--- src/rtl/ofs_fim_pcie_pkg.sv ---
// Shared PCIe RX definitions: routing enum, fmt_type codes and header route decode.
package ofs_fim_pcie_pkg;

  // Power-user header occupies the low 256 bits of the SOP beat.
  localparam int unsigned HDR_W = 256;

  // fmt_type codes (fmt[2:0] in bits 7:5, type in bits 4:0).
  localparam logic [7:0] FMT_MRD32 = 8'h00;
  localparam logic [7:0] FMT_MRD64 = 8'h20;
  localparam logic [7:0] FMT_MWR32 = 8'h40;
  localparam logic [7:0] FMT_MWR64 = 8'h60;
  localparam logic [7:0] FMT_CPL   = 8'h0A;
  localparam logic [7:0] FMT_CPLD  = 8'h4A;

  typedef enum logic {RX_ROUTE_MMIO, RX_ROUTE_AFU} t_rx_route;

  typedef enum logic {StIdle, StInPkt} t_rx_state;

  // Header fields used for routing:
  //   [31:24]   fmt_type
  //   [95:64]   address[63:32] (4DW requests only)
  //   [127:96]  address[31:0]
  //   [162:160] pf_num
  //   [173:163] vf_num
  //   [174]     vf_active
  //   [181:178] bar_number
  function automatic t_rx_route decode_rx_route(input logic [HDR_W-1:0] hdr,
                                                input logic [2:0]       pf,
                                                input logic [3:0]       bar,
                                                input logic [63:0]      limit);
    logic [7:0]  fmt_type;
    logic [63:0] addr;
    logic        is_mem;
    logic        hit;
    fmt_type = hdr[31:24];
    case (fmt_type)
      FMT_MRD32, FMT_MRD64, FMT_MWR32, FMT_MWR64: is_mem = 1'b1;
      default:                                    is_mem = 1'b0;
    endcase
    // fmt[0] (bit 5) selects the 4DW header carrying a 64-bit address.
    if (fmt_type[5]) begin
      addr = {hdr[95:64], hdr[127:96]};
    end else begin
      addr = {32'h0, hdr[127:96]};
    end
    hit = is_mem && (hdr[162:160] == pf) && !hdr[174] && (hdr[181:178] == bar) &&
          (addr < limit);
    return hit ? RX_ROUTE_MMIO : RX_ROUTE_AFU;
  endfunction

endpackage

--- src/rtl/pcie_ss_axis_if.sv ---
// AXI-S stream bundle used between the PCIe SS and its RX/TX clients.
interface pcie_ss_axis_if #(
  parameter int unsigned DATA_W = 512,
  parameter int unsigned USER_W = 10
);
  logic                tvalid;
  logic                tready;
  logic [DATA_W-1:0]   tdata;
  logic [DATA_W/8-1:0] tkeep;
  logic                tlast;
  logic [USER_W-1:0]   tuser_vendor;

  modport source (output tvalid, tdata, tkeep, tlast, tuser_vendor, input tready);
  modport sink   (input tvalid, tdata, tkeep, tlast, tuser_vendor, output tready);
endinterface

--- src/rtl/axis_skid_buf.sv ---
// Two-entry AXI-S register slice. Upstream tready comes straight from a flop, so the
// downstream tready never reaches the upstream side combinationally.
module axis_skid_buf #(
  parameter int unsigned DATA_W = 512,
  parameter int unsigned USER_W = 10
) (
  input  logic           clk,
  input  logic           rst_n,
  pcie_ss_axis_if.sink   in_st,
  pcie_ss_axis_if.source out_st
);
  localparam int unsigned KEEP_W = DATA_W / 8;
  localparam int unsigned BEAT_W = DATA_W + KEEP_W + 1 + USER_W;

  logic [BEAT_W-1:0] mem_q [2];
  logic              wr_ptr_q;
  logic              rd_ptr_q;
  logic [1:0]        cnt_q;
  logic [1:0]        cnt_d;
  logic              rdy_q;
  logic              push;
  logic              pop;

  assign in_st.tready  = rdy_q;
  assign push          = in_st.tvalid && rdy_q;
  assign out_st.tvalid = (cnt_q != 2'd0);
  assign pop           = (cnt_q != 2'd0) && out_st.tready;
  assign {out_st.tdata, out_st.tkeep, out_st.tlast, out_st.tuser_vendor} = mem_q[rd_ptr_q];

  // Occupancy after this cycle's push/pop.
  always_comb begin
    cnt_d = cnt_q;
    unique case ({push, pop})
      2'b10:   cnt_d = cnt_q + 2'd1;
      2'b01:   cnt_d = cnt_q - 2'd1;
      default: cnt_d = cnt_q;
    endcase
  end

  // Control state; ready is held low through reset and tracks occupancy < 2 after.
  always_ff @(posedge clk) begin
    if (!rst_n) begin
      cnt_q    <= 2'd0;
      wr_ptr_q <= 1'b0;
      rd_ptr_q <= 1'b0;
      rdy_q    <= 1'b0;
    end else begin
      cnt_q <= cnt_d;
      rdy_q <= (cnt_d < 2'd2);
      if (push) wr_ptr_q <= ~wr_ptr_q;
      if (pop)  rd_ptr_q <= ~rd_ptr_q;
    end
  end

  // Beat storage; contents are don't-care while the slot is empty.
  always_ff @(posedge clk) begin
    if (push) begin
      mem_q[wr_ptr_q] <= {in_st.tdata, in_st.tkeep, in_st.tlast, in_st.tuser_vendor};
    end
  end

endmodule

--- src/rtl/pcie_rx_demux.sv ---
// Steers each RX TLP, whole and in order, to the FIM MMIO sink or the AFU sink.
// The route is decoded on the SOP beat and held for the rest of the packet.
module pcie_rx_demux
  import ofs_fim_pcie_pkg::*;
#(
  parameter int unsigned FIM_PF_NUM     = 0,
  parameter int unsigned FIM_BAR_NUM    = 0,
  parameter logic [63:0] FIM_ADDR_LIMIT = 64'h0008_0000,
  parameter int unsigned CNT_W          = 32,
  parameter int unsigned DATA_W         = 512,
  parameter int unsigned USER_W         = 10
) (
  input  logic             clk,
  input  logic             rst_n,
  pcie_ss_axis_if.sink     i_pcie_rx_st,
  pcie_ss_axis_if.source   o_mmio_rx_st,
  pcie_ss_axis_if.source   o_afu_rx_st,
  output logic [CNT_W-1:0] o_mmio_tlp_cnt,
  output logic [CNT_W-1:0] o_afu_tlp_cnt,
  output logic             o_in_pkt
);
  localparam logic [2:0] PF_SEL  = FIM_PF_NUM[2:0];
  localparam logic [3:0] BAR_SEL = FIM_BAR_NUM[3:0];

  pcie_ss_axis_if #(.DATA_W(DATA_W), .USER_W(USER_W)) mmio_in ();
  pcie_ss_axis_if #(.DATA_W(DATA_W), .USER_W(USER_W)) afu_in ();

  t_rx_state  state_q;
  t_rx_state  state_d;
  t_rx_route  route_q;
  t_rx_route  route_d;
  t_rx_route  route_dec;
  t_rx_route  route_cur;
  logic       accept;
  logic       sop_accept;
  logic [CNT_W-1:0] mmio_cnt_q;
  logic [CNT_W-1:0] afu_cnt_q;

  assign route_dec = decode_rx_route(i_pcie_rx_st.tdata[HDR_W-1:0], PF_SEL, BAR_SEL,
                                     FIM_ADDR_LIMIT);
  // Mid-packet beats carry payload, so only the SOP beat is decoded.
  assign route_cur = (state_q == StIdle) ? route_dec : route_q;

  assign i_pcie_rx_st.tready = (route_cur == RX_ROUTE_MMIO) ? mmio_in.tready : afu_in.tready;
  assign accept              = i_pcie_rx_st.tvalid && i_pcie_rx_st.tready;
  assign sop_accept          = accept && (state_q == StIdle);

  // Payload fans out to both slices; only tvalid selects the destination.
  assign mmio_in.tvalid       = i_pcie_rx_st.tvalid && (route_cur == RX_ROUTE_MMIO);
  assign mmio_in.tdata        = i_pcie_rx_st.tdata;
  assign mmio_in.tkeep        = i_pcie_rx_st.tkeep;
  assign mmio_in.tlast        = i_pcie_rx_st.tlast;
  assign mmio_in.tuser_vendor = i_pcie_rx_st.tuser_vendor;

  assign afu_in.tvalid        = i_pcie_rx_st.tvalid && (route_cur == RX_ROUTE_AFU);
  assign afu_in.tdata         = i_pcie_rx_st.tdata;
  assign afu_in.tkeep         = i_pcie_rx_st.tkeep;
  assign afu_in.tlast         = i_pcie_rx_st.tlast;
  assign afu_in.tuser_vendor  = i_pcie_rx_st.tuser_vendor;

  assign o_in_pkt       = (state_q == StInPkt);
  assign o_mmio_tlp_cnt = mmio_cnt_q;
  assign o_afu_tlp_cnt  = afu_cnt_q;

  // Packet framing: enter InPkt on a non-last SOP, leave on the accepted tlast beat.
  always_comb begin
    state_d = state_q;
    route_d = route_q;
    unique case (state_q)
      StIdle: begin
        if (accept && !i_pcie_rx_st.tlast) begin
          state_d = StInPkt;
          route_d = route_dec;
        end
      end
      StInPkt: begin
        if (accept && i_pcie_rx_st.tlast) state_d = StIdle;
      end
    endcase
  end

  // FSM state and latched route.
  always_ff @(posedge clk) begin
    if (!rst_n) begin
      state_q <= StIdle;
      route_q <= RX_ROUTE_MMIO;
    end else begin
      state_q <= state_d;
      route_q <= route_d;
    end
  end

  // Per-destination TLP counters, bumped once per accepted SOP; wrap naturally.
  always_ff @(posedge clk) begin
    if (!rst_n) begin
      mmio_cnt_q <= '0;
      afu_cnt_q  <= '0;
    end else if (sop_accept) begin
      if (route_dec == RX_ROUTE_MMIO) mmio_cnt_q <= mmio_cnt_q + 1'b1;
      else                            afu_cnt_q  <= afu_cnt_q + 1'b1;
    end
  end

  axis_skid_buf #(.DATA_W(DATA_W), .USER_W(USER_W)) u_mmio_skid (
    .clk    (clk),
    .rst_n  (rst_n),
    .in_st  (mmio_in),
    .out_st (o_mmio_rx_st)
  );

  axis_skid_buf #(.DATA_W(DATA_W), .USER_W(USER_W)) u_afu_skid (
    .clk    (clk),
    .rst_n  (rst_n),
    .in_st  (afu_in),
    .out_st (o_afu_rx_st)
  );

endmodule

--- src/flat_wrapper.sv ---
// flat-port wrapper written by rule: the top's interface ports become plain ports
module pcie_rx_demux_flat import ofs_fim_pcie_pkg::*;
#(
  parameter int unsigned FIM_PF_NUM     = 0,
  parameter int unsigned FIM_BAR_NUM    = 0,
  parameter logic [63:0] FIM_ADDR_LIMIT = 64'h0008_0000,
  parameter int unsigned CNT_W          = 32,
  parameter int unsigned DATA_W         = 512,
  parameter int unsigned USER_W         = 10
)
  (clk, rst_n, o_mmio_tlp_cnt, o_afu_tlp_cnt, o_in_pkt, i_pcie_rx_st_tvalid, i_pcie_rx_st_tdata, i_pcie_rx_st_tkeep, i_pcie_rx_st_tlast, i_pcie_rx_st_tuser_vendor, i_pcie_rx_st_tready, o_mmio_rx_st_tvalid, o_mmio_rx_st_tdata, o_mmio_rx_st_tkeep, o_mmio_rx_st_tlast, o_mmio_rx_st_tuser_vendor, o_mmio_rx_st_tready, o_afu_rx_st_tvalid, o_afu_rx_st_tdata, o_afu_rx_st_tkeep, o_afu_rx_st_tlast, o_afu_rx_st_tuser_vendor, o_afu_rx_st_tready);
  pcie_ss_axis_if #(.DATA_W(DATA_W), .USER_W(USER_W)) i_pcie_rx_st_i ();
  pcie_ss_axis_if #(.DATA_W(DATA_W), .USER_W(USER_W)) o_mmio_rx_st_i ();
  pcie_ss_axis_if #(.DATA_W(DATA_W), .USER_W(USER_W)) o_afu_rx_st_i ();
  input  logic clk;
  input  logic rst_n;
  output logic [CNT_W-1:0] o_mmio_tlp_cnt;
  output logic [CNT_W-1:0] o_afu_tlp_cnt;
  output logic o_in_pkt;
  input wire logic [$bits(i_pcie_rx_st_i.tvalid)-1:0] i_pcie_rx_st_tvalid;
  input wire logic [$bits(i_pcie_rx_st_i.tdata)-1:0] i_pcie_rx_st_tdata;
  input wire logic [$bits(i_pcie_rx_st_i.tkeep)-1:0] i_pcie_rx_st_tkeep;
  input wire logic [$bits(i_pcie_rx_st_i.tlast)-1:0] i_pcie_rx_st_tlast;
  input wire logic [$bits(i_pcie_rx_st_i.tuser_vendor)-1:0] i_pcie_rx_st_tuser_vendor;
  output wire logic [$bits(i_pcie_rx_st_i.tready)-1:0] i_pcie_rx_st_tready;
  output wire logic [$bits(o_mmio_rx_st_i.tvalid)-1:0] o_mmio_rx_st_tvalid;
  output wire logic [$bits(o_mmio_rx_st_i.tdata)-1:0] o_mmio_rx_st_tdata;
  output wire logic [$bits(o_mmio_rx_st_i.tkeep)-1:0] o_mmio_rx_st_tkeep;
  output wire logic [$bits(o_mmio_rx_st_i.tlast)-1:0] o_mmio_rx_st_tlast;
  output wire logic [$bits(o_mmio_rx_st_i.tuser_vendor)-1:0] o_mmio_rx_st_tuser_vendor;
  input wire logic [$bits(o_mmio_rx_st_i.tready)-1:0] o_mmio_rx_st_tready;
  output wire logic [$bits(o_afu_rx_st_i.tvalid)-1:0] o_afu_rx_st_tvalid;
  output wire logic [$bits(o_afu_rx_st_i.tdata)-1:0] o_afu_rx_st_tdata;
  output wire logic [$bits(o_afu_rx_st_i.tkeep)-1:0] o_afu_rx_st_tkeep;
  output wire logic [$bits(o_afu_rx_st_i.tlast)-1:0] o_afu_rx_st_tlast;
  output wire logic [$bits(o_afu_rx_st_i.tuser_vendor)-1:0] o_afu_rx_st_tuser_vendor;
  input wire logic [$bits(o_afu_rx_st_i.tready)-1:0] o_afu_rx_st_tready;
  assign i_pcie_rx_st_i.tvalid = i_pcie_rx_st_tvalid;
  assign i_pcie_rx_st_i.tdata = i_pcie_rx_st_tdata;
  assign i_pcie_rx_st_i.tkeep = i_pcie_rx_st_tkeep;
  assign i_pcie_rx_st_i.tlast = i_pcie_rx_st_tlast;
  assign i_pcie_rx_st_i.tuser_vendor = i_pcie_rx_st_tuser_vendor;
  assign i_pcie_rx_st_tready = i_pcie_rx_st_i.tready;
  assign o_mmio_rx_st_tvalid = o_mmio_rx_st_i.tvalid;
  assign o_mmio_rx_st_tdata = o_mmio_rx_st_i.tdata;
  assign o_mmio_rx_st_tkeep = o_mmio_rx_st_i.tkeep;
  assign o_mmio_rx_st_tlast = o_mmio_rx_st_i.tlast;
  assign o_mmio_rx_st_tuser_vendor = o_mmio_rx_st_i.tuser_vendor;
  assign o_mmio_rx_st_i.tready = o_mmio_rx_st_tready;
  assign o_afu_rx_st_tvalid = o_afu_rx_st_i.tvalid;
  assign o_afu_rx_st_tdata = o_afu_rx_st_i.tdata;
  assign o_afu_rx_st_tkeep = o_afu_rx_st_i.tkeep;
  assign o_afu_rx_st_tlast = o_afu_rx_st_i.tlast;
  assign o_afu_rx_st_tuser_vendor = o_afu_rx_st_i.tuser_vendor;
  assign o_afu_rx_st_i.tready = o_afu_rx_st_tready;
  pcie_rx_demux #(.FIM_PF_NUM(FIM_PF_NUM), .FIM_BAR_NUM(FIM_BAR_NUM), .FIM_ADDR_LIMIT(FIM_ADDR_LIMIT), .CNT_W(CNT_W), .DATA_W(DATA_W), .USER_W(USER_W)) u_core (.clk(clk), .rst_n(rst_n), .i_pcie_rx_st(i_pcie_rx_st_i), .o_mmio_rx_st(o_mmio_rx_st_i), .o_afu_rx_st(o_afu_rx_st_i), .o_mmio_tlp_cnt(o_mmio_tlp_cnt), .o_afu_tlp_cnt(o_afu_tlp_cnt), .o_in_pkt(o_in_pkt));
endmodule
--- config.mk ---
export PLATFORM = ihp-sg13g2
export DESIGN_NAME = pcie_rx_demux_flat
export DESIGN_NICKNAME = d
export VERILOG_FILES = /design/src/rtl/ofs_fim_pcie_pkg.sv /design/src/rtl/pcie_ss_axis_if.sv /design/src/rtl/axis_skid_buf.sv /design/src/rtl/pcie_rx_demux.sv /design/src/flat_wrapper.sv
export SDC_FILE = /design/constraint.sdc
export NUM_CORES = 2
export LEC_CHECK = 0
export BUFFER_PORTS_ARGS = -buffer_cell sg13g2_buf_2
export CAP_MARGIN = 10
export CORE_MARGIN = 20
export CORE_UTILIZATION = 57
export DETAILED_ROUTE_END_ITERATION = 16
export GPL_ROUTABILITY_DRIVEN = 0
export GPL_TIMING_DRIVEN = 0
export PLACE_DENSITY_LB_ADDON = 0.12
export SYNTH_ARGS = -nofsm -noshare
export SYNTH_HDL_FRONTEND = slang
export SYNTH_SLANG_ARGS = --single-unit
--- constraint.sdc ---
create_clock -name clk -period 2.05 [get_ports clk]
set_input_delay 0.1025 -clock clk [delete_from_list [all_inputs] [get_ports clk]]
set_output_delay 0.1025 -clock clk [all_outputs]
set_load 0.05 [all_outputs]
==> reports/metrics.cfg <==
[outcome]
status = finished with violations
violations = fanout limit

[setup_path]
reg2reg_slack_ns = 0.18
critical_path.cell_chain = buf_4, nor4_2, nand4_1, buf_4, o21ai_1, buf_8, buf_2, buf_2, buf_2, nand2_2, o21ai_1, mux2_1, buf_8
reg2reg_to = u_core.u_mmio_skid.mem_q[1][249]
critPathCaptureType = output port
critical_path_class = input pin to output port
r2r-start = u_core.o_in_pkt
cp_max_fo = 8
r2r_cells = 13
crit_path_start_kind = input pin
critPathMostFrequentCell = buf_2
cpPeakStageDelay_ns = 0.22
crit_required_ns = 1.95
worstPathArrival_ns = 1.91
cp_slowest_cell = mux2_1

[yosys]
synth_ff_type = dfrbpq_1
synth_xor_area_share_pct = 0.136
syn_inst = 7437
yosysWarningCount = 1
synth_comb_area_leader = multiplexers
synth-simple-area-share_pct = 1.23
synth_area_per_cell_um2 = 27.3
ys_ff_latch = 2426
synth_mux_area_share_pct = 31.7
synth.cell_area_um2 = 203000
synth_compound_area_share_pct = 0.254
ys_seq_area_share_pct = 58.5
synth_cell_type_count = 34

[route]
drt-initial-drc-count = 4261
firstDrtPassIters = 5
totalWireLength_um = 515000
vias = 71742
drtAntennaViolNets = 0
via_per_inst = 5.73
drc = 0
post_drt_wl_per_cell_um = 41.2

[pwr]
ir_drop_uv = 15400
total_power_mw = 160
powerDensity_nw_per_um2 = 603
leakagePower_nw = 8070

[min_path]
hp-start = i_pcie_rx_st_tdata[181]
whs_path_depth = 2
hold_path_class = input pin to register
hold_path_end = u_core.u_mmio_skid.mem_q[0][256]

[timing]
min_period_ns = 2.01
fin_ws_ns = 0.0356
fin_skew_ns = 0.0121
hold_ws_ns = 0.122
max-slew-margin-rel_pct = 84.7
timing.setup.tns_ns = 0
fmax_ghz = 0.496
setup_violations = 0
rsz0062_at_grt = yes
drv_fanout = 1
final_hold_viol_count = 0
tightest_slew_ns = 0.383
fin_crit_sh_pct = 98.3
slew_violations = 0

[final_layout]
areaGrowthSynthToFinish_pct = 31.0
fin_util_pct = 75.2
drive_gt1_share_pct = 19.0
stdcell_count = 12512
finish.instance_area_um2 = 266000
fill_cells = 13135
final_cell_mix = 3554 x mux2_1, 2426 x dfrbpq_1, 2426 x tiehi, 1370 x buf_2, 777 x buf_1
nets = 13086
final_common_cell = mux2_1

[placed_design]
hpwl_um = 412000
post-place-ws_ns = -1.30
post_dp_cell_area_um2 = 235000
port_buffers = 1243
placed_cells = 11478

[die]
initial_core_util_pct = 57.4
std_cell_rows = 157
core_area_um2 = 354000
nWellTaps = 0
ioPinCount = 1834
fp.dieH_um = 637
die_w_um = 637
die_area_um2 = 406000

[clocking]
clk_pin_slew_worst_paths_ns = 0.02
insertion_delay_ns = 0.47
cts_tree = built
clockRootBuffer = buf_16
numCtsBuffers = 385
cts.sinks = 2426
clock_path_buffers = 4
htreeDepth = 6

[global_route]
grt_max_degree = 17
grt_pass1_wl_um = 706000
grt_overflow = 0
antenna_found_initial = 26
grt_usage_pct = 15.7
grt_pass1_vias = 77626

[flow_run]
maxCapViolCount = 0

## area by class of cell
cell class	instances	area, µm²	share of cell area [%]
inverters	24	131	0.0491
repair buffers	2245	26600	9.98
flip-flops and latches	2426	119000	44.6
tie cells	2426	17600	6.61
multi-input cells	3901	67900	25.5
clock buffers	402	18200	6.85
diodes	3	16.3	0.00613
plain buffers	1085	16900	6.36
## critical path, delay by kind of cell
family          cells  cell delay (ns)
compound gates      2             0.27
mux                 1             0.22
simple gates        3             0.43
buf+inv             7             0.88
## kinds of logic after synthesis
group,count (synthesis)
flip-flops,2426
buffers and inverters,1109
AND/OR/NAND/NOR,271
multiplexers,3556
other,1
XOR/XNOR,19
AO/OA/AOI/OAI,55
## how the worst max path moves through the flow
stage,to,from,cells past startpoint
2_1_floorplan,u_core.o_afu_tlp_cnt[30],u_core.o_afu_tlp_cnt[16],10
3_3_place_gp,u_core.u_mmio_skid.mem_q[1][69],i_pcie_rx_st_tdata[160],13
3_5_place_dp,u_core.u_mmio_skid.mem_q[0][576],i_pcie_rx_st_tdata[160],14
4_1_cts,u_core.u_afu_skid.mem_q[1][85],i_pcie_rx_st_tdata[161],15
5_1_grt,i_pcie_rx_st_tready,i_pcie_rx_st_tdata[160],12
6_report,i_pcie_rx_st_tready,i_pcie_rx_st_tdata[90],13
## per-layer routing
layer	routed length, µm	up-vias	GRT usage (%)
Metal5	1660	-	0.104
Metal4	21000	70	1.09
Metal3	236000	1671	26.2
Metal2	257000	34444	36.2
Metal1	-	35557	-
## sequential cells by signal, summed over array words and instances (netlist names), named ones only
register	count
u_core.u_afu_skid.rd_ptr_q	1
u_core.u_mmio_skid.wr_ptr_q	1
u_core.o_afu_tlp_cnt	32
u_core.u_mmio_skid.mem_q	1174
u_core.o_mmio_tlp_cnt	32
u_core.u_afu_skid.cnt_q	2
u_core.u_afu_skid.mem_q	1174
u_core.u_mmio_skid.in_st.tready	1
u_core.u_afu_skid.in_st.tready	1
u_core.u_mmio_skid.cnt_q	2
u_core.u_afu_skid.wr_ptr_q	1
u_core.route_q	1
u_core.u_mmio_skid.rd_ptr_q	1
u_core.o_in_pkt	1
## Yosys cell counts (24+ instances only)
master	number	share of area, %
mux2_1	3556	32
dfrbpq_1	2426	58
buf_16	179	4.0
buf_2	37	0.17
buf_1	744	2.7
nand2_1	29	0.10
nor2_1	79	0.28
a21oi_1	25	0.11
inv_1	24	0.064
and2_1	33	0.15
nand4_1	26	0.14
buf_4	36	0.26
buf_8	89	1.0
o21ai_1	25	0.11
## report_power, final
group | switching [mW] | internal (mW)
logic | 21.1 | 13.6
clock network | 14.6 | 28.5
registers | 3.84 | 78.8
total | 39.5 | 121
## what timing repair did
action / 4_1_cts / 5_1_grt
hold endpoints to repair: 2364 / 4
setup buffers: 5 / 33
setup endpoints to repair: 3371 / 1982
gates resized for setup: 343 / 409
hold buffers: 590 / 1
pin swaps: 5 / 7
Power figures use the tool's default switching activity.
